<file path="config.mk">
export PLATFORM = ihp-sg13g2
export DESIGN_NAME = pipe_hazard_ctrl
export DESIGN_NICKNAME = d
export VERILOG_FILES = /design/src/rtl/pipe_hazard_ctrl.sv
export SDC_FILE = /design/constraint.sdc
export NUM_CORES = 1
export LEC_CHECK = 0
export ABC_CLOCK_PERIOD_IN_PS = 3700
export BUFFER_PORTS_ARGS = -buffer_cell sg13g2_buf_2
export CELL_PAD_IN_SITES_DETAIL_PLACEMENT = 1
export CELL_PAD_IN_SITES_GLOBAL_PLACEMENT = 1
export CORE_ASPECT_RATIO = 2
export CORE_MARGIN = 17
export CORE_UTILIZATION = 40
export DETAILED_ROUTE_END_ITERATION = 12
export PLACE_DENSITY_LB_ADDON = 0.1
export SLEW_MARGIN = 20
export SYNTH_ARGS = -nofsm -noshare
export SYNTH_HDL_FRONTEND = slang
export SYNTH_SLANG_ARGS = --single-unit
export TNS_END_PERCENT = 1
</file>
<file path="constraint.sdc">
create_clock -name clock -period 3.7 [get_ports clock]
set_clock_uncertainty 0.2 [all_clocks]
set_input_delay 0.74 -clock clock [delete_from_list [all_inputs] [get_ports clock]]
set_output_delay 0.74 -clock clock [all_outputs]
set_load 0.03 [all_outputs]
</file>
<file path="src/rtl/pipe_hazard_ctrl.sv">
// Hazard and stall controller for the IF/ID/RR/EX/MEM/WB pipeline.
// Tracks the instructions in RR and EX in a small shadow pipeline and produces
// the PC/IF-ID hold, the ID->RR bubble kill, the ID_RR stall and the IF/ID flush.
// Covers load-use stalls, jump squash and multi-cycle memory freeze.
module pipe_hazard_ctrl #(
    parameter int unsigned LOAD_USE_STALLS = 1,
    parameter int unsigned CNT_W           = 16
) (
    input  logic             clock,
    input  logic             reset,
    input  logic [25:0]      instr_id,
    input  logic             valid_id,
    input  logic             RegWriteD,
    input  logic             MemReadD,
    input  logic             MemWriteD,
    input  logic             RegDstD,
    input  logic             JumpD,
    input  logic             mem_busy,
    output logic             stall_pc,
    output logic             stall_ifid,
    output logic             kill_id,
    output logic             stall_idrr,
    output logic             flush_ifid,
    output logic [CNT_W-1:0] hazard_count
);

    typedef enum logic [1:0] {
        RUN      = 2'd0,
        LU_STALL = 2'd1,
        FREEZE   = 2'd2
    } state_t;

    state_t           state;
    state_t           savedState;
    state_t           effState;
    logic [1:0]       cnt;
    logic [CNT_W-1:0] hazardCnt;

    logic             rrV, rrLoad, exV, exLoad;
    logic [4:0]       rrDest, exDest;

    logic [4:0]       rs, rt, rd, destId;
    logic             rtUsed, writerId, hz;
    logic             stallPc, stallIfid, killId, stallIdrr, flushIfid, countInc;
    logic             unusedBits;

    assign rs       = instr_id[25:21];
    assign rt       = instr_id[20:16];
    assign rd       = instr_id[15:11];
    assign destId   = RegDstD ? rd : rt;
    assign writerId = valid_id & RegWriteD & (destId != 5'd0);
    assign rtUsed   = RegDstD | MemWriteD;
    assign hz       = rrV & rrLoad & valid_id &
                      ((rrDest == rs) | (rtUsed & (rrDest == rt)));

    // The EX entry and the immediate field are carried for completeness only.
    assign unusedBits = ^{exV, exLoad, exDest, instr_id[10:0]};

    // On the release cycle of a freeze the controller already behaves as the saved state.
    assign effState = (state == FREEZE && !mem_busy) ? savedState : state;

    // Combinational stall/kill/flush decisions from state, shadow RR entry and ID inputs.
    always_comb begin
        stallPc   = 1'b0;
        stallIfid = 1'b0;
        killId    = 1'b0;
        stallIdrr = 1'b0;
        flushIfid = 1'b0;
        countInc  = 1'b0;
        if (mem_busy) begin
            stallPc   = 1'b1;
            stallIfid = 1'b1;
            stallIdrr = 1'b1;
        end else begin
            case (effState)
                RUN: begin
                    if (hz) begin
                        stallPc   = 1'b1;
                        stallIfid = 1'b1;
                        killId    = 1'b1;
                        countInc  = 1'b1;
                    end else if (valid_id && JumpD) begin
                        flushIfid = 1'b1;
                    end
                end
                LU_STALL: begin
                    stallPc   = 1'b1;
                    stallIfid = 1'b1;
                    killId    = 1'b1;
                    countInc  = 1'b1;
                end
                default: ;
            endcase
        end
    end

    // State machine, stall down-counter, shadow pipeline and hazard counter.
    // Shadow advances only when ID_RR actually advances (no mem_busy), so it mirrors the real RR/EX contents.
    always_ff @(posedge clock) begin
        if (!reset) begin
            state      <= RUN;
            savedState <= RUN;
            cnt        <= '0;
            hazardCnt  <= '0;
            rrV        <= 1'b0;
            rrLoad     <= 1'b0;
            rrDest     <= '0;
            exV        <= 1'b0;
            exLoad     <= 1'b0;
            exDest     <= '0;
        end else if (mem_busy) begin
            if (state != FREEZE) begin
                savedState <= state;
                state      <= FREEZE;
            end
        end else begin
            exV    <= rrV;
            exLoad <= rrLoad;
            exDest <= rrDest;
            if (killId) begin
                rrV    <= 1'b0;
                rrLoad <= 1'b0;
                rrDest <= '0;
            end else begin
                rrV    <= writerId;
                rrLoad <= MemReadD;
                rrDest <= destId;
            end
            if (countInc && hazardCnt != '1)
                hazardCnt <= hazardCnt + CNT_W'(1);
            case (effState)
                LU_STALL: begin
                    cnt   <= cnt - 2'd1;
                    state <= (cnt <= 2'd1) ? RUN : LU_STALL;
                end
                default: begin
                    if (hz && LOAD_USE_STALLS > 1) begin
                        cnt   <= 2'(LOAD_USE_STALLS - 1);
                        state <= LU_STALL;
                    end else begin
                        state <= RUN;
                    end
                end
            endcase
        end
    end

    assign stall_pc     = reset & stallPc;
    assign stall_ifid   = reset & stallIfid;
    assign kill_id      = reset & killId;
    assign stall_idrr   = reset & stallIdrr;
    assign flush_ifid   = reset & flushIfid;
    assign hazard_count = reset ? hazardCnt : '0;

endmodule

</file>
---- After elaboration in Yosys (flattened, before gate mapping) ----
Index checks and enable logic that the tools add are counted.
Widths: inputs -> output; s select.
word-level totals
  register bits ........................... 29
  memories kept ........................... 0
  output and inout port bits .............. 21
  input port bits ......................... 35
  memory bits (read-only) ................. 0
  RAM bits ................................ 0
  latch bits .............................. 0
cells by class
  equality and inequality tests ........... 7
  bitwise logic cells ..................... 13
  magnitude comparators ................... 1
  reduce and logical (&&, ||, !) cells .... 9
  $add $sub $neg .......................... 2
  shift-type cells ........................ 0
  divide/modulo/power cells ............... 0
  multiply operators ...................... 0
  multiplexer cells ....................... 19
operators with widths
  operator               count
  $add 16x1->16 const B  1
  $mux 16                1
  $ne 16x16->1 const B   1
  $mux 1                 12
  $and 1x1->1            10
  $eq 5x5->1             2
  $mux 5                 2
  $mux 2                 3
  $reduce_and 2->1       3
  $reduce_bool 5->1      1
  $logic_and 1x1->1      3
  $eq 2x1->1 const B     1
  $eq 2x2->1 const B     1
  $le 2x1->1 const B     1
  $logic_not 2->1        1
  $ne 2x1->1 const B     1
  $ne 2x2->1 const B     1
  $or 1x1->1             2
  $pmux 1 s2             1
  $sub 2x1->2 const B    1
  $logic_not 1->1        1
  $not 1->1              1

---- Depth between registers and ports, before layout ----
Gate-level depths: netlist of the first run.
  depth after elaboration ................. 9
  depth in mapped cells ................... 8
  mapped depth without buffers ............ 5

---- Worst setup path before layout of the first run ----
Ideal clock, no wire load.
  path kind ............................... input to output
  from .................................... in valid_id
  to ...................................... out stall_pc
  path buffers ............................ 3
  setup slack ............................. 1.019 ns
  stages on the path ...................... 8
  data arrival time ....................... 1.741 ns
  required time ........................... 2.760 ns
  cells stage by stage .................... nand3_1 > nor4_1 > a221oi_1 > buf_2 > buf_2 > o21ai_1 > and2_1 > buf_1
on the way
  word-level cells in the longest chain between the ends .. 6
RTL lines
  item                       line  text
  start, declared            12    input logic valid_id,
  $and 1x1->1 (2 in series)  53    assign hz = rrV & rrLoad & valid_id &
  $mux 1                     --
  $pmux 1 s2                 --
  $mux 1                     --
  $and 1x1->1                --
  end, declared              19    output logic stall_pc,
No other way between the ends.

---- Final worst setup path of the first run ----
  from .................................... in instr_id[16]
  to ...................................... out kill_id
on the way
  word-level cells in the longest chain between the ends .. 8
RTL lines
  item             line  text
  start, declared  11    input logic [25:0] instr_id,
  $eq 5x5->1       54    ((rrDest == rs) | (rtUsed & (rrDest == rt)));
  $and 1x1->1      54
  $or 1x1->1       54
  $and 1x1->1      53
  $mux 1           77    if (hz) begin
  $pmux 1 s2       75    case (effState)
  $mux 1           70    if (mem_busy) begin
  $and 1x1->1      150   assign kill_id = reset & killId;
  end, declared    21    output logic kill_id,
No other way between the ends.

==> impl_results.md, run 1 <==
* Status: finished, final reports clean
* Min Clock Period, post-route at 2.77 ns
* Pin count of the biggest net entering global routing at 9
* Total Routing Usage GR at 6.69%
* Metal2 Wirelength at 4280 um
* Wire length on Metal3 at 2580 um
* CP Capture Type: output pin
* Clk slew on worst S/H paths at 0.04 ns
* Max Clock Freq at 361 MHz
* Placer Congestion at 0.472
* Hold Path Class: flop to flop
* Worst path required time at 2.76 ns
* Pins over their fanout limit at 0
* Area Overhead vs Synth at 22.3%
* Final ANT Viol Nets at 0
* Share of cells above drive strength 1 at about a fifth
* Die H at ~160 um
* Setup CP Type: input port to output pin
* Final period util at 75.0%
* CTS Buf Count at 9
* Routed len/inst at 24.0 um
* GRT Residual Overflow at 0
* Slowest Stage Delay on Critical Path at 0.26 ns
* Min Hold Slack at slightly below 0.09 ns
* Seq/Total Area, Yosys at 44.5%
* Top cell type's share of synthesized area at 44.5%
* Root Driver: buf_4
* N_taps at 0
* Post-Route Setup TNS at 0 ns
* Max Cap Viol at 0
* Post-Syn Area at 0.00320 mm2
* Worst VDD drop at roughly 1.1 mV
* CTS tree: built
* Crit-path cells: buf_2 > xor2_1 > nor4_1 > a221oi_1 > buf_1 > nor3_1 > buf_2
* N_diodes at 0
* Initial DRT Pass Iterations at 4
* Resize count post-CTS at 0
* Slew Limit Fails at 0
* Register bit total from synthesis at 29
* Routed Wire Length at 6950 um
* Highest net fanout along the worst path at 6
* Setup crit start kind: input port
* Mapped Cells at between 200 and 250
* # Post-CTS Setup Buffers at 0
* Die Wd at 97.2 um
* Synth Warn # at 1
* Die ar. at 0.0156 mm2
* Vias at around 1600
* Core area at 0.00761 mm2
* Starting Density at 42.0%
* Post-DP HPWL at 5740 um
* Num ports at 56
* Vias in the first global route at 1674
* Metal4 WL at between 80 and 90 um
* Crit-path slowest cell: a221oi_1
* Leakage power at 215 nW
* Antenna violations before repair at 0
* Worst Path Arrival at 1.83 ns
* Worst-skew pair later-pin latency at about 0.22 ns
* Residual DRC at 0
* DRT iter0 DRCs at between 80 and 90
* Top cells by area, synth: dfrbpq_1 (44%), mux2_1 (6.8%), nor2_1 (6.6%), xor2_1 (5.0%), nor3_1 (4.0%)
* Maximum clock path buffer count at 2
* Final setup violation count at 0
* Number of fill cells in the layout at 560
* Clk sinks at 29
* CTS H-tree depth at 3
* Most used cell, CP: buf_2
* RSZ-0062 raised after global routing: false
* Post-Place Cells at 278
* Post-layout util at 51.4%
* I/O Buffers at 44
* Worst-Margin Slew at 0.435 ns
* Power per Cell Area at approximately 170 mW/mm2
* Fin. Hold Viols at 0
* First-pass GRT wire length at 11200 um
* Rows at 32
* Nets at 324
* Via-to-Cell Ratio at 5.58
* Top Layer Used: Metal4
* Yosys cell types at 27
* Post-CTS Hold Buffers at 0
* Normalized max-slew margin at slightly above 80%
* Yosys top cell by area: dfrbpq_1
* Mean area per synthesized cell at ~15 um2
* Non-filler cells, final at slightly below 300
cells in the mapped netlist:
| cell type | instances |
|---|---|
| dfrbpq_1 | 29 |
| nor2_1 | 29 |
| nor3_1 | 14 |
| nand2_1 | 13 |
| o21ai_1 | 13 |
| inv_1 | 12 |
| mux2_1 | 12 |
| and2_1 | 11 |
| xor2_1 | 11 |
| a21oi_1 | 9 |
| buf_1 | 7 |
| nand4_1 | 7 |
| nor2b_1 | 7 |
| nor4_1 | 7 |
| nand3_1 | 6 |
| buf_2 | 4 |
| nand3b_1 | 3 |
| a221oi_1 | 2 |
| and4_1 | 2 |
| nand2b_1 | 2 |
| nor4_2 | 2 |
| or3_2 | 2 |
| a22oi_1 | 1 |
| buf_4 | 1 |
| or2_2 | 1 |
| or3_1 | 1 |
| tiehi | 1 |
critical path: cells and delay by family:
family / cells / cell delay [ns]
XOR/XNOR: 1 / 0.10
AND/OR/NAND/NOR: 2 / 0.35
buffers and inverters: 3 / 0.37
AO/OA/AOI/OAI: 1 / 0.26
through the flow:
step	setup slack (ns)	instance area [um2]	total power [mW]
after global routing	0.803	3910	0.671
after CTS	0.931	3910	0.652
after floorplan	1.02	3400	0.461
final	0.926	3910	0.648
after global placement	0.932	3760	0.480
after detailed placement	0.936	3760	0.481
state kept, by name (all words and copies together), names as in the netlist:
| signal | cells |
|---|---|
| rrLoad | 1 |
| cnt | 2 |
| rrDest | 5 |
| savedState | 2 |
| rrV | 1 |
| state | 2 |
| hazardCnt | 16 |
worst paths after layout:
| kind | startpoint | to | slack (ns) | cells after the start |
|---|---|---|---|---|
| setup / recovery | instr_id[16] | kill_id | 0.93 | 7 |
| hold / removal | rrV$_SDFFE_PN0N_ | rrV$_SDFFE_PN0N_ | 0.09 | 2 |
| setup reg to reg | rrDest[0]$_SDFFE_PN0N_ | hazardCnt[4]$_SDFFE_PN0P_ | 1.76 | 7 |
| hold reg to reg | rrV$_SDFFE_PN0N_ | rrV$_SDFFE_PN0N_ | 0.09 | 2 |
placed cells by master (no fill, tap or decap), types with 3 or more instances in the layout:
| cell type | netlist | layout |
|---|---|---|
| a21oi_1 | 9 | 9 |
| and2_1 | 11 | 11 |
| buf_1 | 7 | 9 |
| buf_2 | 4 | 44 |
| buf_4 | 1 | 9 |
| dfrbpq_1 | 29 | 29 |
| inv_1 | 12 | 15 |
| mux2_1 | 12 | 12 |
| nand2_1 | 13 | 13 |
| nand3_1 | 6 | 6 |
| nand3b_1 | 3 | 3 |
| nand4_1 | 7 | 7 |
| nor2_1 | 29 | 29 |
| nor2b_1 | 7 | 7 |
| nor3_1 | 14 | 14 |
| nor4_1 | 7 | 7 |
| o21ai_1 | 13 | 13 |
| tiehi | 1 | 29 |
| xor2_1 | 11 | 11 |
power breakdown:
group	total, mW	switching [mW]	internal [mW]
Combinational	0.0445	0.0268	0.0177
Clock	0.171	0.0797	0.0912
Sequential	0.432	0.00281	0.429
Total	0.648	0.109	0.538
layout make-up:
cell class | count | area, um2 | share of cell area [%]
clock inverters | 3 | 16.3 | 0.418
multi-input cells | 155 | 1600 | 40.9
inverters | 12 | 65.3 | 1.67
clock buffers | 9 | 131 | 3.34
repair buffers | 53 | 464 | 11.9
tie cells | 29 | 210 | 5.39
flip-flops and latches | 29 | 1420 | 36.4
metal layers:
metal	vias to the layer above	track usage (%)
Metal1	874	-
Metal2	724	19.8
Metal3	20	8.31
Metal4	0	0
Metal5	-	0
logic make-up (layout without fill, tap and decap cells):
logic type             count (synthesis)  in the layout  synth area share, %
AND/OR/NAND/NOR                      107            107                 30.8
flip-flops                            29             29                 44.5
AO/OA/AOI/OAI                         25             25                 7.49
buffers and inverters                 24             77                 5.22
multiplexers                          12             12                 6.81
XOR/XNOR                              11             11                 5.00
other                                  1             29                0.227
(Power assumes the default switching activity.)
==> inputs of run 2 (changes only) <==
ABC_AREA = 1   (was unset)
ABC_CLOCK_PERIOD_IN_PS = 2300   (was 3700)
CORE_UTILIZATION = 36   (was 40)
clock period = 2.3 ns   (was 3.7 ns; I/O delays follow)
==> run 2 against run 1 <==
Compared with the run above:
- worst setup slack lost 0.80 ns
- sequential share of layout area decreased by 2.5 points
- combinational power up 64%
- critical path type unchanged
- register-to-register slack worse by 1.5 ns
- sequential power up 61%
==> impl_results.md, run 2 <==
* Maximum clock path buffer count at 2 (unchanged)
* Crit-path cells: buf_2 > inv_1 > a21oi_1 > nand4_1 > nor2b_1 > o21ai_1 > a21oi_1 > nor2_2 > buf_2
* Post-DP HPWL at 5870 um (+2.2%)
* Min Clock Period, post-route at 2.17 ns
* Status: finished, final reports clean
* Commonest non-fill, non-tap cells in the layout: inv_1 (47), nand2_1 (46), buf_2 (46)
* Seq/Total Area, Yosys at 41.8% (-2.6 points)
* N_diodes at 0 (unchanged)
* Residual DRC at 0 (unchanged)
* Worst Path Arrival at 1.51 ns (-0.32 ns)
* Clk slew on worst S/H paths at 0.04 ns (about the same)
* Nets at 386 (+19%)
* Post-layout util at 46.6% (-4.8 points)
* Worst-Margin Slew at 0.191 ns (-0.244 ns)
* Initial DRT Pass Iterations at 4 (unchanged)
* Commonest non-fill, non-tap cell in the layout: inv_1
* Placer Congestion at 0.465 (-1.5%)
* Worst VDD drop at 1.95 mV (+76%)
* Normalized max-slew margin at 92.4% (+9.7 points)
* Routing usage on Metal2 at 17.9% (-1.9 points)
* Mean area per synthesized cell at 13.1 um2 (-14%)
* Starting Density at 37.7% (-4.3 points)
* Pre-CTS setup slack at 0.0449 ns (-0.891 ns)
* Register share of total power at 66.4% (-0.3 points)
* CTS Buf Count at 9 (unchanged)
* Via-to-Cell Ratio at 4.83 (-13%)
* Largest register FFs at 16 (unchanged)
* Post-route setup slack at 0.128 ns (-0.798 ns)
* Hold Path Class: flop to flop
* Antenna violations before repair at 0 (unchanged)
* Comb power frac at 7.0% (about the same)
* Core area at 0.00902 mm2 (+19%)
* Setup crit start kind: input port
* Switching Power at 180 uW (+65%)
* Hold depth at 2 (unchanged)
* Number of fill cells in the layout at 712 (+27%)
* GRT Residual Overflow at 0 (unchanged)
* Clock power frac at 26.6% (+0.2 points)
* Worst path required time at 1.64 ns (-1.12 ns)
* Fin. Hold Viols at 0 (unchanged)
* Pwr Total at 1.05 mW (+62%)
* Highest net fanout along the worst path at 7 (+1)
* CP Buf/Inv Count at 3 (unchanged)
* Metal2 Wirelength at 4530 um (+5.8%)
* CP Capture Type: output pin
* Routed len/inst at 20.1 um (-16%)
* Power per Cell Area at 250 mW/mm2 (+51%)
* Die H at 171 um (+6.8%)
* Routed Wire Length at 7070 um (+1.7%)
* Total Routing Usage GR at 6.06% (-0.63 points)
* Worst-case reg-to-reg path depth at 12 (+5)
* Post-CTS Hold Buffers at 0 (unchanged)
* Pin count of the biggest net entering global routing at 9 (unchanged)
* Synth Warn # at 1 (unchanged)
* CTS H-tree depth at 3 (unchanged)
* Slew Limit Fails at 0 (unchanged)
* Ys flop type: dfrbpq_1
* Max Cap Viol at 0 (unchanged)
* Area of the multi-input gates at 0.00161 mm2 (+0.91%)
* Rows at 35 (+9.4%)
* CTS tree: built
* Mapped Cells at 259 (+24%)
* Grt Metal4 use at 0% (unchanged)
* First-pass GRT wire length at 11500 um (+3.2%)
* Pins over their fanout limit at 0 (unchanged)
* Crit-path slowest cell: o21ai_1
* RSZ-0062 raised after global routing: true
* Synth top cells by count: nand2_1 (47), inv_1 (44), dfrbpq_1 (29)
* Leakage power at 276 nW (+28%)
* Largest Register: hazardCnt
* N_taps at 0 (unchanged)
* Int Power at 867 uW (+61%)
* Setup CP Type: input port to output pin
* Final setup violation count at 0 (unchanged)
* Yosys cell types at 25 (-7.4%)
* DRT iter0 DRCs at 88 (+2.3%)
* Max Clock Freq at 460 MHz
* Area Overhead vs Synth at 23.6%
* Vias in the first global route at 1881 (+12%)
* Switch share at 17.2% (+0.33 points)
* WP depth at 9 (+2)
* Register bit total from synthesis at 29 (unchanged)
* Biggest regs: hazardCnt (16), rrDest (5)
* Metal4 WL at 109 um (+30%)
* Final period util at 94.4%
* Count leader, synth: nand2_1
* Most used routing layer: Metal2
* Num ports at 56 (unchanged)
* Root Driver: buf_4
* Clk sinks at 29 (unchanged)
* Die Wd at 103 um (+5.6%)
* Yosys top cell by area: dfrbpq_1
* I/O Buffers at 44 (unchanged)
* Wire length on Metal3 at 2420 um (-6.1%)
* Largest delay share family, worst path: compound AO/OA/AOI/OAI gates
* Min Hold Slack at 0.0999 ns (+0.0112 ns)
* Worst-skew pair later-pin latency at 0.22 ns (about the same)
* Final ANT Viol Nets at 0 (unchanged)
* Post-Syn Area at 0.00340 mm2 (+6.3%)
* Share of cells above drive strength 1 at 21.0% (+1.0 points)
* Top cell type's share of synthesized area at 41.8% (-2.6 points)
* Register Area at 0.00142 mm2 (unchanged)
* GR Util Metal3 at 7.84% (-0.47 points)
* Die ar. at 0.0176 mm2 (+13%)
* Slowest Stage Delay on Critical Path at 0.17 ns (-0.09 ns)
* Vias at 1701 (+5.1%)
* Top cells by area, synth: dfrbpq_1 (42%), nand2_1 (10%), inv_1 (7.1%), xnor2_1 (6.0%), nor2_1 (5.3%)
[run 2: changes by cell type in the layout (fill, tap and decap cells not counted), sizes merged, moves of 5 or more]
cell / before / now
nand3: 6 / 17
nand2: 13 / 49
nand2b: 2 / 7
a22oi: 1 / 8
xor2: 11 / 4
buf: 62 / 71
and2: 11 / 0
xnor2: 0 / 14
nor3: 14 / 6
inv: 15 / 50
nor2: 29 / 34
mux2: 12 / 0
nor2b: 7 / 2
nor4: 9 / 2
[run 2: cell families (layout without fill, tap and decap cells)]
kind of cell / Yosys count / in the layout / synth area share (%)
other cells: 1 / 29 / 0.214
buf+inv: 56 / 121 / 10.6
compound gates: 34 / 34 / 9.61
xor+xnor: 18 / 18 / 7.69
flops: 29 / 29 / 41.8
simple gates: 121 / 121 / 30.0
[run 2: worst register-to-register path: stages (launching register included)]
cell and delay (ns):
dfrbpq_1 0.23, nand2_2 0.10, nor3_2 0.11, nand4_1 0.19, nor3_2 0.20, nand4_1 0.22, nor3_2 0.13, nand3_1 0.13
buf_2 0.14, buf_1 0.14, nand3_1 0.06, nand2_1 0.06, nor2_1 0.06
[run 2: what timing repair did]
action | CTS | global route
resized for setup | 0 | 2
hold endpoints to repair | 0 | 0
setup buffers | 0 | 2
endpoints found under the setup margin | 0 | 7
[run 2: power by group through the flow]
stage / logic (mW) / registers (mW) / clock network (mW)
6_report: 0.0731 / 0.696 / 0.279
4_1_cts: 0.0732 / 0.695 / 0.291
2_1_floorplan: 0.0429 / 0.702 / 0
3_3_place_gp: 0.0718 / 0.703 / 0
5_1_grt: 0.0835 / 0.695 / 0.318
3_5_place_dp: 0.0729 / 0.703 / 0
[run 2: through the flow]
| stage | cell area (um2) | TNS, ns | instances |
|---|---|---|---|
| after global placement | 4030 | 0 | 338 |
| final | 4200 | 0 | 352 |
| after global routing | 4200 | -0.0637 | 352 |
| after floorplan | 3600 | 0 | 287 |
| after CTS | 4180 | 0 | 350 |
| after detailed placement | 4030 | 0 | 338 |
[run 2: layout make-up]
class	instances	share of cell area, %
timing repair buffer	62	12.7
clock buffer	9	3.11
sequential	29	33.8
multi-input combinational	173	38.5
tie	29	5.01
inverter	47	6.48
clock inverter	3	0.389
[run 2: final timing paths]
| path | startpoint | end | slack (ns) |
|---|---|---|---|
| setup / recovery | RegDstD | stall_ifid | 0.13 |
| hold / removal | savedState[1]$_SDFFE_PN0P_ | savedState[1]$_SDFFE_PN0P_ | 0.1 |
| setup reg to reg | hazardCnt[0]$_SDFFE_PN0P_ | hazardCnt[8]$_SDFFE_PN0P_ | 0.22 |
| hold reg to reg | savedState[1]$_SDFFE_PN0P_ | savedState[1]$_SDFFE_PN0P_ | 0.1 |
[run 2: per-layer routing]
layer,share of wire [%],vias up
Metal1,-,988
Metal2,64,696
Metal3,34,17
Metal4,1.5,0
Metal5,0,-
==> inputs of run 3 (changes only) <==
SETUP_SLACK_MARGIN = 0.4   (was unset)
==> run 3 against run 2 <==
Compared with the run above:
- final cell count grew 2.6%
- cell area grew 5.9%
- sequential share of layout area shrank 1.8 points
- utilization grew 2.7 points
- global-route usage grew 0.20 points
- critical path type unchanged
==> impl_results.md, run 3 (synthesis results as in run 2) <==
* Status: finished, final reports clean
* Vias at 1771 (+4.1%)
* Maximum clock path buffer count at 2 (unchanged)
* CTS H-tree depth at 3 (unchanged)
* N_taps at 0 (unchanged)
* Fin. Hold Viols at 0 (unchanged)
* Area Overhead vs Synth at 30.9%
* Worst-Margin Slew at 0.194 ns (+0.00357 ns)
* RSZ-0062 raised after global routing: true
* Antenna violations before repair at 0 (unchanged)
* Min Clock Period, post-route at 2.14 ns (-0.0293 ns)
* GRT Residual Overflow at 0 (unchanged)
* CP Capture Type: output pin
* Post-DP HPWL at 6080 um (+3.6%)
* Routed Wire Length at 7280 um (+2.9%)
* I/O Buffers at 44 (unchanged)
* Worst VDD drop at 1.90 mV (-2.6%)
* Max Clock Freq at 467 MHz (+1.4%)
* Core area at 0.00902 mm2 (unchanged)
* Pwr Total at 1.06 mW (+0.71%)
* Die ar. at 0.0176 mm2 (unchanged)
* Worst-case reg-to-reg path depth at 12 (unchanged)
* CTS Buf Count at 9 (unchanged)
* Final setup violation count at 0 (unchanged)
* Power per Cell Area at 237 mW/mm2 (-4.9%)
* Post-Place Cells at 345 (+2.1%)
* Reg-to-Reg Start: hazardCnt[1]$_SDFFE_PN0P_
* Pin count of the biggest net entering global routing at 9 (unchanged)
* Commonest non-fill, non-tap cells in the layout: nand2_1 (46), inv_1 (44), buf_2 (39)
* Highest net fanout along the worst path at 2 (-5)
* Share of cells above drive strength 1 at 24.1% (+3.1 points)
* Normalized max-slew margin at 92.3% (-0.14 points)
* Min Hold Slack at 0.0992 ns (-0.000653 ns)
* Final period util at 93.1% (-1.3 points)
* Post-CTS Hold Buffers at 0 (unchanged)
* Setup CP Type: input port to output pin
* Pre-CTS setup slack at 0.119 ns (+0.0737 ns)
* Post-Route Setup TNS at 0 ns (unchanged)
* Placer Congestion at 0.463 (-0.39%)
* Die H at 171 um (unchanged)
* Die Wd at 103 um (unchanged)
* N_diodes at 0 (unchanged)
* Worst Path Arrival at 1.48 ns (-0.03 ns)
* Num ports at 56 (unchanged)
* Root Driver: buf_4
* Reg2Reg Setup Slack at 0.30 ns (+0.08 ns)
* Hold depth at 2 (unchanged)
* Clk slew on worst S/H paths at 0.04 ns (about the same)
* Clk sinks at 29 (unchanged)
* Post-route setup slack at 0.158 ns (+0.0293 ns)
* Setup crit start kind: input port
* Largest Register: hazardCnt
* Via-to-Cell Ratio at 4.91 (+1.5%)
* Biggest regs: hazardCnt (16), rrDest (5)
* CTS tree: built
* Initial DRT Pass Iterations at 4 (unchanged)
* Final ANT Viol Nets at 0 (unchanged)
* Total Routing Usage GR at 6.26% (+0.20 points)
* Reg2reg end: hazardCnt[8]$_SDFFE_PN0P_
* Hold endpoint: savedState[1]$_SDFFE_PN0P_
* Starting Density at 37.7% (unchanged)
* Nets at 395 (+2.3%)
* Pins over their fanout limit at 0 (unchanged)
* Worst-skew pair later-pin latency at 0.22 ns (about the same)
* Hold Path Class: flop to flop
* Number of fill cells in the layout at 700 (-1.7%)
* Rows at 35 (unchanged)
* Final instance area at 0.00445 mm2 (+5.9%)
* Vias in the first global route at 1865 (-0.85%)
* Non-filler cells, final at 361 (+2.6%)
* First-pass GRT wire length at 11800 um (+2.2%)
* Residual DRC at 0 (unchanged)
* DRT iter0 DRCs at 78 (-11%)
* Hold path startpoint: savedState[1]$_SDFFE_PN0P_
* Slew Limit Fails at 0 (unchanged)
* Max Cap Viol at 0 (unchanged)
* Post-layout util at 49.3% (+2.7 points)
* Commonest non-fill, non-tap cell in the layout: nand2_1
* Leakage power at 266 nW (-3.6%)
* Area after DPL at 0.00412 mm2 (+2.3%)
* Largest register FFs at 16 (unchanged)
* Worst path required time at 1.64 ns (about the same)
* Routed len/inst at 20.2 um (+0.38%)
run 3: timing repair:
action	CTS	global route
endpoints found under the setup margin	16	20
pin swaps	4	3
setup buffers	4	0
resized for setup	17	4
cloned	0	0
run 3: metal layers:
metal | GRT usage (%) | routed length (um) | vias to the layer above | share of wire (%)
Metal4 | 0 | 44 | 0 | 0.60
Metal5 | 0 | 0 | - | 0
Metal2 | 19.5 | 4770 | 751 | 65
Metal3 | 7.37 | 2460 | 10 | 34
Metal1 | - | - | 1010 | -
run 3: critical path, cell delays in order:
cell,delay [ns]
buf_16,0.06
xor2_1,0.10
a21oi_2,0.08
nand4_1,0.12
nor2b_2,0.12
o21ai_1,0.16
buf_2,0.13
buf_1,0.07
buf_2,0.07
nor2_2,0.03
buf_8,0.08
run 3: area by class of cell:
type | count | area (um2) | area share [%]
Multi-Input combinational cell | 173 | 1650 | 37.2
Sequential cell | 29 | 1420 | 32.0
Timing Repair Buffer | 71 | 728 | 16.4
Inverter | 47 | 285 | 6.41
Tie cell | 29 | 210 | 4.73
Clock buffer | 9 | 131 | 2.94
Clock inverter | 3 | 16.3 | 0.367
run 3: power breakdown:
part	switching, mW	internal (mW)
registers	0.00446	0.692
logic	0.0474	0.0374
clock network	0.128	0.147
run 3: how the worst max path moves through the flow:
stage,slack [ns],from,cells after the start,to
final,0.16,instr_id[20],11,flush_ifid
after global placement,0.12,instr_id[18],10,kill_id
after floorplan,0.25,instr_id[16],9,stall_pc
after detailed placement,0.12,instr_id[16],15,hazardCnt[2]$_SDFFE_PN0P_
after global routing,0.1,instr_id[20],11,flush_ifid
after CTS,0.23,instr_id[20],11,flush_ifid
